`config.mk`:
```
export PLATFORM = asap7
export DESIGN_NAME = flag_gen_reg
export DESIGN_NICKNAME = d
export VERILOG_FILES = /design/src/rtl/flag_gen_reg.sv
export SDC_FILE = /design/constraint.sdc
export NUM_CORES = 1
export LEC_CHECK = 0
export BUFFER_PORTS_ARGS = -buffer_cell BUFx2_ASAP7_75t_R
export CAP_MARGIN = 0
export CORE_AREA = 1.5 1.5 12.7 12.9
export CORNER = TC
export DETAILED_ROUTE_END_ITERATION = 6
export DIE_AREA = 0 0 14.2 14.4
export SLEW_MARGIN = 5
export SYNTH_ARGS = -nofsm -noshare
export SYNTH_HDL_FRONTEND = slang
export SYNTH_SLANG_ARGS = --single-unit
```
`constraint.sdc`:
```
# times in ps, capacitances in fF
create_clock -name clk -period 320 [get_ports clk]
set_input_delay 48 -clock clk [delete_from_list [all_inputs] [get_ports clk]]
set_output_delay 48 -clock clk [all_outputs]
set_load 2 [all_outputs]
```
`src/rtl/flag_gen_reg.sv`:
```
// ============================================================================
// Module   : flag_gen_reg
// Brief    : Registered ALU status-flag generator (C/Z/S/O) with sticky
//            carry/overflow and a saturating overflow-event counter.
// Revision : 1.0 - initial release
// ============================================================================
`default_nettype none

module flag_gen_reg #(
    parameter int WIDTH = 128,
    parameter int CNT_W = 8
) (
    input  logic             clk,
    input  logic             rst,
    input  logic             in_valid,
    input  logic [2:0]       opsel,
    input  logic             mode,
    input  logic [WIDTH-1:0] a,
    input  logic [WIDTH-1:0] b,
    input  logic [WIDTH-1:0] result,
    input  logic             cout,
    input  logic             clr,
    output logic             out_valid,
    output logic             c_flag,
    output logic             z_flag,
    output logic             s_flag,
    output logic             o_flag,
    output logic             sticky_c,
    output logic             sticky_o,
    output logic [CNT_W-1:0] ovf_cnt
);

    localparam logic [2:0] c_OP_ADD = 3'b000;
    localparam logic [2:0] c_OP_SUB = 3'b001;
    localparam logic [2:0] c_OP_INC = 3'b010;
    localparam logic [2:0] c_OP_DEC = 3'b011;

    logic             w_as;
    logic             w_bs;
    logic             w_rs;
    logic             w_c;
    logic             w_z;
    logic             w_o;
    logic             w_sticky_c_base;
    logic             w_sticky_o_base;
    logic [CNT_W-1:0] w_cnt_base;
    logic [CNT_W-1:0] w_cnt_next;

    logic             r_out_valid;
    logic             r_c_flag;
    logic             r_z_flag;
    logic             r_s_flag;
    logic             r_o_flag;
    logic             r_sticky_c;
    logic             r_sticky_o;
    logic [CNT_W-1:0] r_ovf_cnt;

    assign w_as = a[WIDTH-1];
    assign w_bs = b[WIDTH-1];
    assign w_rs = result[WIDTH-1];
    assign w_z  = (result == '0);

    // SUB/DEC report borrow, which is the inverted adder carry-out.
    always_comb begin
        w_c = 1'b0;
        w_o = 1'b0;
        if (!mode) begin
            case (opsel)
                c_OP_ADD: begin
                    w_c = cout;
                    w_o = (w_as == w_bs) & (w_rs != w_as);
                end
                c_OP_SUB: begin
                    w_c = ~cout;
                    w_o = (w_as != w_bs) & (w_rs != w_as);
                end
                c_OP_INC: begin
                    w_c = cout;
                    w_o = ~w_as & w_rs;
                end
                c_OP_DEC: begin
                    w_c = ~cout;
                    w_o = w_as & ~w_rs;
                end
                default: begin
                    w_c = 1'b0;
                    w_o = 1'b0;
                end
            endcase
        end
    end

    // Clear is applied before accumulation so clr+valid keeps the new event.
    assign w_sticky_c_base = clr ? 1'b0 : r_sticky_c;
    assign w_sticky_o_base = clr ? 1'b0 : r_sticky_o;
    assign w_cnt_base      = clr ? '0 : r_ovf_cnt;

    always_comb begin
        w_cnt_next = w_cnt_base;
        if (in_valid && w_o && !(&w_cnt_base)) begin
            w_cnt_next = w_cnt_base + CNT_W'(1);
        end
    end

    always_ff @(posedge clk) begin
        if (rst) begin
            r_out_valid <= 1'b0;
            r_c_flag    <= 1'b0;
            r_z_flag    <= 1'b0;
            r_s_flag    <= 1'b0;
            r_o_flag    <= 1'b0;
            r_sticky_c  <= 1'b0;
            r_sticky_o  <= 1'b0;
            r_ovf_cnt   <= '0;
        end else begin
            r_out_valid <= in_valid;
            if (in_valid) begin
                r_c_flag <= w_c;
                r_z_flag <= w_z;
                r_s_flag <= w_rs;
                r_o_flag <= w_o;
            end
            r_sticky_c <= w_sticky_c_base | (in_valid & w_c);
            r_sticky_o <= w_sticky_o_base | (in_valid & w_o);
            r_ovf_cnt  <= w_cnt_next;
        end
    end

    assign out_valid = r_out_valid;
    assign c_flag    = r_c_flag;
    assign z_flag    = r_z_flag;
    assign s_flag    = r_s_flag;
    assign o_flag    = r_o_flag;
    assign sticky_c  = r_sticky_c;
    assign sticky_o  = r_sticky_o;
    assign ovf_cnt   = r_ovf_cnt;

endmodule

`default_nettype wire

```
==> results of run 1 <==
worst paths after layout:
| path | slack, ps | cells after the start | end | startpoint |
|---|---|---|---|---|
| max | 32 | 5 | ovf_cnt[0]$_SDFF_PP0_ | ovf_cnt[2]$_SDFF_PP0_ |
| min | 24 | 2 | ovf_cnt[7]$_SDFF_PP0_ | rst |
| max reg2reg | 32 | 5 | ovf_cnt[0]$_SDFF_PP0_ | ovf_cnt[2]$_SDFF_PP0_ |
| min reg2reg | 66 | 2 | z_flag$_SDFFE_PP0P_ | z_flag$_SDFFE_PP0P_ |
Yosys cell counts (7+ instances only):
cell      number
NOR2x1         9
OR4x1         30
DFFHQNx1      15
OR3x1          7
OR5x1         14
OA21x2         8
INVx1         20
through the flow:
| step | std cells | util [%] | cell area [sq um] |
|---|---|---|---|
| 2_1_floorplan | 135 | - | 16.1 |
| 3_3_place_gp | 370 | 23.9 | 29.6 |
| 3_5_place_dp | 370 | 23.9 | 29.6 |
| 4_1_cts | 374 | 24.2 | 30.0 |
| 5_1_grt | 374 | 24.2 | 30.0 |
| 6_report | 374 | 24.2 | 30.0 |
per-layer routing:
layer	vias up	track usage (%)	part of all wire, %
M1	848	-	-
M2	1020	8.30	32
M3	217	7.52	35
M4	71	5.77	23
M5	0	2.43	9.4
M6	0	0	0
M7	-	0	0
sequential cells by signal, summed over array words and instances, names as in the netlist:
register and cells:
ovf_cnt 8, sticky_o 1, c_flag 1, out_valid 1, sticky_c 1, z_flag 1
o_flag 1, s_flag 1
cells in the final DEF, fill, tap and decap left out:
cell and instances:
DFFHQNx1 15, OAI21x1 3, AND2x2 3, AND3x1 2
OR4x2 1, BUFx4 3, INVx1 20, AO31x2 2
XNOR2x2 3, NOR2x1 9, OA211x2 3, OA21x2 8
OA31x2 1, OR2x2 1, AND5x1 3, BUFx3 3
OR5x1 14, AND4x1 1, BUFx2 154, NOR3x1 1
OR3x1 7, AO21x1 3, AOI21x1 2, OR4x1 30
critical path: stages (launching register included):
cell      delay (ps)
DFFHQNx1          59
OR4x1             56
OR3x1             44
OR4x2             58
OA211x2           44
OA21x2            24
report_power, final:
part	internal, W	switching, W
Clock	0.0000200	0.0000177
Sequential	0.0000564	0.000000371
Combinational	0.0000282	0.0000145
layout make-up:
type	count	area, sq um	area share [%]
clock buffer	4	0.379	1.27
inverter	20	0.875	2.92
multi-input combinational	97	10.5	35.1
sequential	15	4.37	14.6
tap	82	2.39	7.98
timing repair buffer	156	11.4	38.1
cells by family after synthesis:
logic type	Yosys count	share of synthesized area (%)
AO/OA/AOI/OAI	22	16.8
XOR/XNOR	3	2.99
buffers and inverters	23	7.26
flip-flops	15	27.2
AND/OR/NAND/NOR	72	45.7
==> flow_summary_export.csv, run 1 <==
group,metric,value,unit
route,detail-route-antenna-nets,0,
pwr,p_total,0.000137,W
sta,relSlewSlack,77.1,%
setup_path,arrival,336,ps
grt,grtUsageTotal,4.75,%
layout,drive_gt1_share,62.3,%
synthesis,synth.avg_cell_area,0.119,sq um
synthesis,ys_seq_area_share,27.2,%
synthesis,synth_area,16.1,sq um
sta,finalSetupViolations,0,
synthesis,yosys_warnings,1,
clock_network,cts_hold_buffers,0,
floorplan,fp.dieH,14.4,um
clock_network,clock_latency,50,ps
route,drc,0,
floorplan,initial_core_util,13.0,%
layout,area_growth,86.5,%
setup_path,critPathRequiredTime,368,ps
clock_network,cts_buffers,3,
clock_network,root_buffer,"BUFx4",
route,drt-vias-per-instance,5.76,
route,wl_per_cell,2.25,um
setup_path,start_kind,"register",
synthesis,postSynthNetCount,528,
clock_network,clk_pin_slew,19,ps
floorplan,num_rows,41,
setup_path,critPathMaxFanout,6,
sta,timing.final.ws_setup,31.8,ps
clock_network,cts_tree,"done",
worst_hold_path,hp-class,"input pin to register",
placement,portBuffers,153,
grt,grt_first_pass_wirelength,1200,um
placement,dp_slack,25.2,ps
setup_path,endpoint_kind,"register",
sta,finalHoldViolations,0,
layout,fin_nets,686,
clock_network,post-cts-setup-buffer-count,0,
floorplan,die_w,14.2,um
synthesis,ys_top_cells_by_area,"DFFHQNx1 (27%), OR4x1 (19%), OR5x1 (10%)",
grt,grt_pass1_vias,2194,
layout,n_fill_cell,558,
route,m4_length,194,um
pwr,p_leak,25.0,nW
synthesis,yosys.area.top_type,"DFFHQNx1",
grt,grt_start_max_net_pins,10,
floorplan,dieArea,204,sq um
grt,grt-ovfl-total,0,
sta,finalCriticalPeriod,288,ps
route,initialDrtViolationCount,25,
floorplan,core,124,sq um
pwr,p_per_area,4570,mW/mm^2
sta,max_freq,3470,MHz
route,drt_first_pass_iters,2,
route,m3WireLength,297,um
clock_network,cts.path.max_buffers,2,
synthesis,async_flop_share,0,%
placement,dp.final_hpwl,792,um
run,maxCapViolCount,0,
synthesis,ys_ff_latch,15,
synthesis,synth_top_area_share,27.2,%
setup_path,critPathKind,"register to register",
route,wl_m2,269,um
placement,place.gp.congestion,0.600,
route,routed_wl,841,um
layout,diodes,0,
floorplan,pin_count,408,
sta,tightest_slew,73.4,ps
sta,slew_viol_final,0,
outcome,status,"finished clean",
synthesis,ys_types,23,
sta,min_period_over_period,90.1,%
sta,finalSetupTns,0,ps
synthesis,synth_top_flop_cell,"DFFHQNx1",
sta,skew,2.13,ps
clock_network,post_cts_resized,0,
sta,rsz0062_at_grt,"no",
clock_network,htreeDepth,1,
pwr,ir_drop,1.41,mV
sta,hold_ws,23.8,ps
synthesis,synthCells,135,
clock_network,clkSinkCount,15,
route,vias,2156,
Power figures use the tool's default switching activity.
==> inputs of run 2 (changes only) <==
==> constraint.sdc (replaced) <==
# times in ps, capacitances in fF
create_clock -name clk -period 320 [get_ports clk]
set_input_delay 80 -clock clk [delete_from_list [all_inputs] [get_ports clk]]
set_output_delay 80 -clock clk [all_outputs]
set_load 2 [all_outputs]
==> flow_summary_export.csv, run 2 (synthesized netlist as in run 1, its figures left out) <==
group,metric,value,unit
sta,finalSetupViolations,0,
sta,rsz0062_at_grt,"no",
layout,drive_gt1_share,62.6,%
route,vias,2131,
floorplan,die_w,14.2,um
setup_path,start_kind,"register",
pwr,ir_drop,2.00,mV
clock_network,clock_latency,50,ps
layout,largest_reg_flops,8,
layout,n_fill_cell,558,
route,wl_m2,288,um
clock_network,clk_pin_slew,19,ps
grt,gr-max-usage-layer,"M2",
sta,finalSetupTns,0,ps
layout,final_area,30.1,sq um
floorplan,pin_count,408,
floorplan,initial_core_util,13.0,%
floorplan,core,124,sq um
clock_network,clkSinkCount,15,
worst_hold_path,hp-class,"input pin to register",
route,drt_first_pass_iters,4,
sta,finalHoldViolations,0,
setup_path,critPathMaxFanout,5,
route,detail-route-antenna-nets,0,
clock_network,cts_tree,"done",
setup_path,r2r_slack,38,ps
grt,grt_start_max_net_pins,10,
sta,max_freq,3550,MHz
layout,fin_nets,688,
floorplan,dieArea,204,sq um
clock_network,cts_hold_buffers,0,
clock_network,cts_buffers,3,
placement,dp.final_hpwl,796,um
route,drt-vias-per-instance,5.67,
placement,portBuffers,153,
grt,grtUsageTotal,4.86,%
route,drc,0,
pwr,swShare,24.1,%
sta,finalCriticalPeriod,282,ps
sta,min_period_over_period,88.0,%
pwr,p_int,0.000105,W
pwr,p_per_area,4570,mW/mm^2
floorplan,fp.dieH,14.4,um
grt,grt_use_m3,7.85,%
pwr,seqPwrFrac,41.2,%
clock_network,cts.path.max_buffers,2,
grt,grt_first_pass_wirelength,1220,um
route,wl_per_cell,2.27,um
placement,place.gp.congestion,0.599,
grt,grt_util_m2,8.83,%
sta,slew_viol_final,0,
outcome,status,"finished clean",
pwr,p_leak,25.4,nW
sta,skew,2.01,ps
grt,grt-ovfl-total,0,
sta,relSlewSlack,77.5,%
setup_path,critPathKind,"register to register",
setup_path,endpoint_kind,"register",
clock_network,post_cts_resized,0,
grt,grtUsagem4,5.55,%
layout,diodes,0,
layout,multi_input_area,10.5,sq um
grt,grt_pass1_vias,2180,
pwr,comb_power_share,31.0,%
sta,tightest_slew,72.1,ps
layout,area_growth,87.6,%
setup_path,critPathRequiredTime,368,ps
placement,place_area,29.8,sq um
setup_path,arrival,330,ps
route,initialDrtViolationCount,51,
layout,final_common_cell,"BUFx2",
clock_network,root_buffer,"BUFx4",
layout,final_cell_mix,"BUFx2 (154), OR4x1 (30), INVx1 (20)",
layout,area.sequential,4.37,sq um
clock_network,htreeDepth,1,
route,m3WireLength,296,um
floorplan,num_rows,41,
clock_network,post-cts-setup-buffer-count,0,
pwr,power_frac_clock,27.8,%
route,m4_length,187,um
route,routed_wl,853,um
pwr,switchingPower,0.0000332,W
run,maxCapViolCount,0,
==> run 2: routing by layer <==
layer / vias to the layer above / share of wire (%)
M1: 852 / -
M2: 994 / 34
M3: 218 / 35
M4: 67 / 22
M5: 0 / 9.4
M6: 0 / 0
M7: - / 0
==> run 2: power by group through the flow <==
stage	clock network (W)	logic, W	registers [W]
detailed placement	0	0.0000429	0.0000588
global placement	0	0.0000425	0.0000588
finish	0.0000383	0.0000428	0.0000567
global route	0.0000398	0.0000447	0.0000567
floorplan	0	0.0000108	0.0000589
CTS	0.0000382	0.0000430	0.0000567
==> run 2: cell type report <==
cell class | instances | share of cell area, %
timing repair buffer | 158 | 38.5
sequential | 15 | 14.5
multi-input combinational | 97 | 34.9
clock buffer | 4 | 1.26
tap | 82 | 7.93
inverter | 20 | 2.90
==> run 2: worst max-delay path: stages, from the launching register on <==
cell,delay [ps]
DFFHQNx1,59
OR4x1,54
OR3x1,44
OR4x2,55
OA211x2,42
OA21x2,24
==> run 2: final timing paths <==
kind | from | end | cells past startpoint
max | ovf_cnt[2]$_SDFF_PP0_ | ovf_cnt[0]$_SDFF_PP0_ | 5
max reg2reg | ovf_cnt[2]$_SDFF_PP0_ | ovf_cnt[0]$_SDFF_PP0_ | 5
min | result[127] | s_flag$_SDFFE_PP0P_ | 2
min reg2reg | z_flag$_SDFFE_PP0P_ | z_flag$_SDFFE_PP0P_ | 2
==> run 2: stage by stage <==
stage | setup slack [ps] | utilization (%) | std cells | hold WS [ps] | power (W)
after floorplan | 4.31 | - | 135 | 62.5 | 0.0000697
after global placement | 0.918 | 24.0 | 372 | 64.6 | 0.000101
after detailed placement | 0.571 | 24.0 | 372 | 66.1 | 0.000102
after CTS | 41.5 | 24.4 | 376 | 55.2 | 0.000138
after global routing | 35.6 | 24.4 | 376 | 55.9 | 0.000141
final | 38.3 | 24.4 | 376 | 56.2 | 0.000138
==> inputs of run 3 (changes only) <==
--- a/config.mk
+++ b/config.mk
@@ -5,6 +5,7 @@
 export SDC_FILE = /design/constraint.sdc
 export NUM_CORES = 1
 export LEC_CHECK = 0
+export ABC_AREA = 1
 export BUFFER_PORTS_ARGS = -buffer_cell BUFx2_ASAP7_75t_R
 export CAP_MARGIN = 0
 export CORE_AREA = 1.5 1.5 12.7 12.9
==> flow_summary_export.csv, run 3 <==
group,metric,value,unit
worst_hold_path,hp-start,"result[127]",
clock_network,clock_latency,51,ps
setup_path,arrival,288,ps
setup_path,reg2reg_depth,8,
placement,dp.cells,457,
run,maxCapViolCount,0,
synthesis,yosys_warnings,1,
setup_path,critPathKind,"register to register",
layout,area_growth,58.1,%
clock_network,root_buffer,"BUFx4",
synthesis,synthCells,224,
floorplan,initial_core_util,19.0,%
setup_path,critPathRequiredTime,362,ps
sta,max_freq,4060,MHz
synthesis,synthMostInstantiatedCell,"NOR2x1",
pwr,p_int,0.000120,W
synthesis,ys_seq_area_share,18.6,%
layout,diodes,0,
sta,finalSetupViolations,0,
pwr,p_leak,29.1,nW
placement,dp.final_hpwl,737,um
setup_path,path_common_cell,"NOR2x2",
placement,portBuffers,153,
floorplan,pin_count,408,
sta,min_period_over_period,77.0,%
worst_hold_path,hp-class,"input pin to register",
synthesis,ys_types,24,
pwr,seqPwrFrac,34.4,%
clock_network,post_cts_resized,0,
layout,drive_gt1_share,49.3,%
setup_path,crit_chain,"NOR2x1 -> NAND2x2 -> NOR2x2 -> INVx4 -> NOR3x2 -> NOR2x2 -> AO21x2 -> NOR2x2",
floorplan,core,124,sq um
clock_network,htreeDepth,1,
sta,tightest_slew,65.4,ps
clock_network,post-cts-setup-buffer-count,0,
setup_path,start_kind,"register",
layout,final_cells,461,
setup_path,critPathMaxFanout,14,
synthesis,synth.top_cells.by_count,"NOR2x1 (91), NAND2x1 (40), INVx1 (21)",
setup_path,slowest_stage,"DFFHQNx1",
synthesis,synth_top_flop_cell,"DFFHQNx1",
synthesis,async_flop_share,0,%
floorplan,num_rows,41,
clock_network,cts_buffers,3,
layout,final_cell_mix,"BUFx2 (153), NOR2x1 (91), NAND2x1 (40)",
pwr,power_frac_clock,29.9,%
route,drt-vias-per-instance,4.79,
pwr,swShare,27.5,%
route,detail-route-antenna-nets,0,
route,initialDrtViolationCount,7,
synthesis,postSynthNetCount,617,
floorplan,fp.dieH,14.4,um
synthesis,ys_top_cells_by_area,"NOR2x1 (34%), DFFHQNx1 (19%), NAND2x1 (15%)",
grt,grtUsageTotal,4.43,%
clock_network,cts_tree,"done",
synthesis,yosys.area.top_type,"NOR2x1",
clock_network,clkSinkCount,15,
pwr,switchingPower,0.0000454,W
synthesis,synth_top_area_share,33.8,%
synthesis,synth_area,23.5,sq um
pwr,comb_power_share,35.7,%
worst_hold_path,hold_depth,2,
sta,relSlewSlack,79.6,%
sta,finalCriticalPeriod,246,ps
route,drt_first_pass_iters,4,
floorplan,die_w,14.2,um
sta,hold_ws,57.9,ps
setup_path,r2r_slack,74,ps
setup_path,slowest_delay,64,ps
grt,grt_pass1_vias,2315,
grt,grt-ovfl-total,0,
sta,finalHoldViolations,0,
pwr,p_per_area,4440,mW/mm^2
grt,grt_start_max_net_pins,15,
layout,final_common_cell,"BUFx2",
setup_path,r2r-end,"ovf_cnt[4]$_SDFF_PP0_",
grt,grt_first_pass_wirelength,1140,um
outcome,status,"finished clean",
sta,slew_viol_final,0,
clock_network,clk_pin_slew,20,ps
route,drc,0,
clock_network,cts.path.max_buffers,2,
sta,skew,2.07,ps
worst_hold_path,min_to,"s_flag$_SDFFE_PP0P_",
synthesis,synth.avg_cell_area,0.105,sq um
route,vias,2209,
pwr,ir_drop,3.45,mV
sta,finalSetupTns,0,ps
layout,largest_reg_flops,8,
route,wl_per_cell,1.63,um
route,routed_wl,752,um
layout,fin_nets,773,
sta,rsz0062_at_grt,"no",
floorplan,dieArea,204,sq um
setup_path,endpoint_kind,"register",
synthesis,ys_ff_latch,15,
clock_network,cts_hold_buffers,0,
placement,place.gp.congestion,0.596,
setup_path,r2r_start,"ovf_cnt[2]$_SDFF_PP0_",
## run 3: cell count changes in the layout (fill, tap and decap cells not counted), moves of 4 or more
cell and change:
NOR2x1 +82, AOI21x1 +8, OR5x1 -14, OR3x1 -7, OR4x1 -30, NOR2x2 +4, OA21x2 -6, BUFx3 -4
XOR2x2 +4, AND2x2 +8, NAND2x1 +40
## run 3: cells by family after synthesis
family | share of synthesized area (%)
xor+xnor | 3.41
buf+inv | 6.82
compound gates | 10.1
simple gates | 61.1
flops | 18.6
## run 3: worst max path at each step
stage / depth (start not counted) / slack, ps / to / from
finish: 8 / 74 / ovf_cnt[4]$_SDFF_PP0_ / ovf_cnt[2]$_SDFF_PP0_
global route: 8 / 62 / ovf_cnt[4]$_SDFF_PP0_ / ovf_cnt[2]$_SDFF_PP0_
CTS: 8 / 73 / ovf_cnt[4]$_SDFF_PP0_ / ovf_cnt[2]$_SDFF_PP0_
detailed placement: 9 / 15 / ovf_cnt[4]$_SDFF_PP0_ / clr
global placement: 9 / 17 / ovf_cnt[4]$_SDFF_PP0_ / clr
floorplan: 10 / 46 / ovf_cnt[4]$_SDFF_PP0_ / clr
## run 3: layer usage
layer  vias up  GRT usage (%)  wire, um
M1         986              -         -
M2         983           7.44       243
M3         207           6.81       254
M4          33           7.34       226
M5           0          0.909        28
M6           0              0         0
M7           -              0         0
## run 3: critical path: cells and delay by family, from the launching register on
kind | cells | cell delay (ps)
buffers and inverters | 1 | 12
AOI/OAI and AO/OA | 1 | 40
and+or+nand+nor | 6 | 118
DFF | 1 | 64
## run 3: stage by stage
stage	utilization, %	worst slack, ps	instance area (sq um)	total power (W)
2_1_floorplan	-	46.1	23.5	0.0000826
3_3_place_gp	29.6	16.7	36.7	0.000118
3_5_place_dp	29.6	15.3	36.7	0.000119
4_1_cts	30.1	72.6	37.2	0.000166
5_1_grt	30.1	62.4	37.2	0.000171
6_report	30.1	73.6	37.2	0.000165
## run 3: power by group through the flow
stage	Combinational (W)	Clock [W]	Sequential [W]
CTS	0.0000596	0.0000500	0.0000568
floorplan	0.0000236	0	0.0000590
detailed placement	0.0000596	0	0.0000590
finish	0.0000589	0.0000494	0.0000568
global placement	0.0000588	0	0.0000590
global route	0.0000620	0.0000518	0.0000568
## run 3: area by class of cell
| type | instances | area, sq um |
|---|---|---|
| clock buffer | 4 | 0.510 |
| multi-input combinational | 182 | 17.6 |
| fill | 579 | 86.5 |
| sequential | 15 | 4.37 |
| timing repair buffer | 154 | 11.2 |
| tap | 82 | 2.39 |
| inverter | 24 | 1.12 |
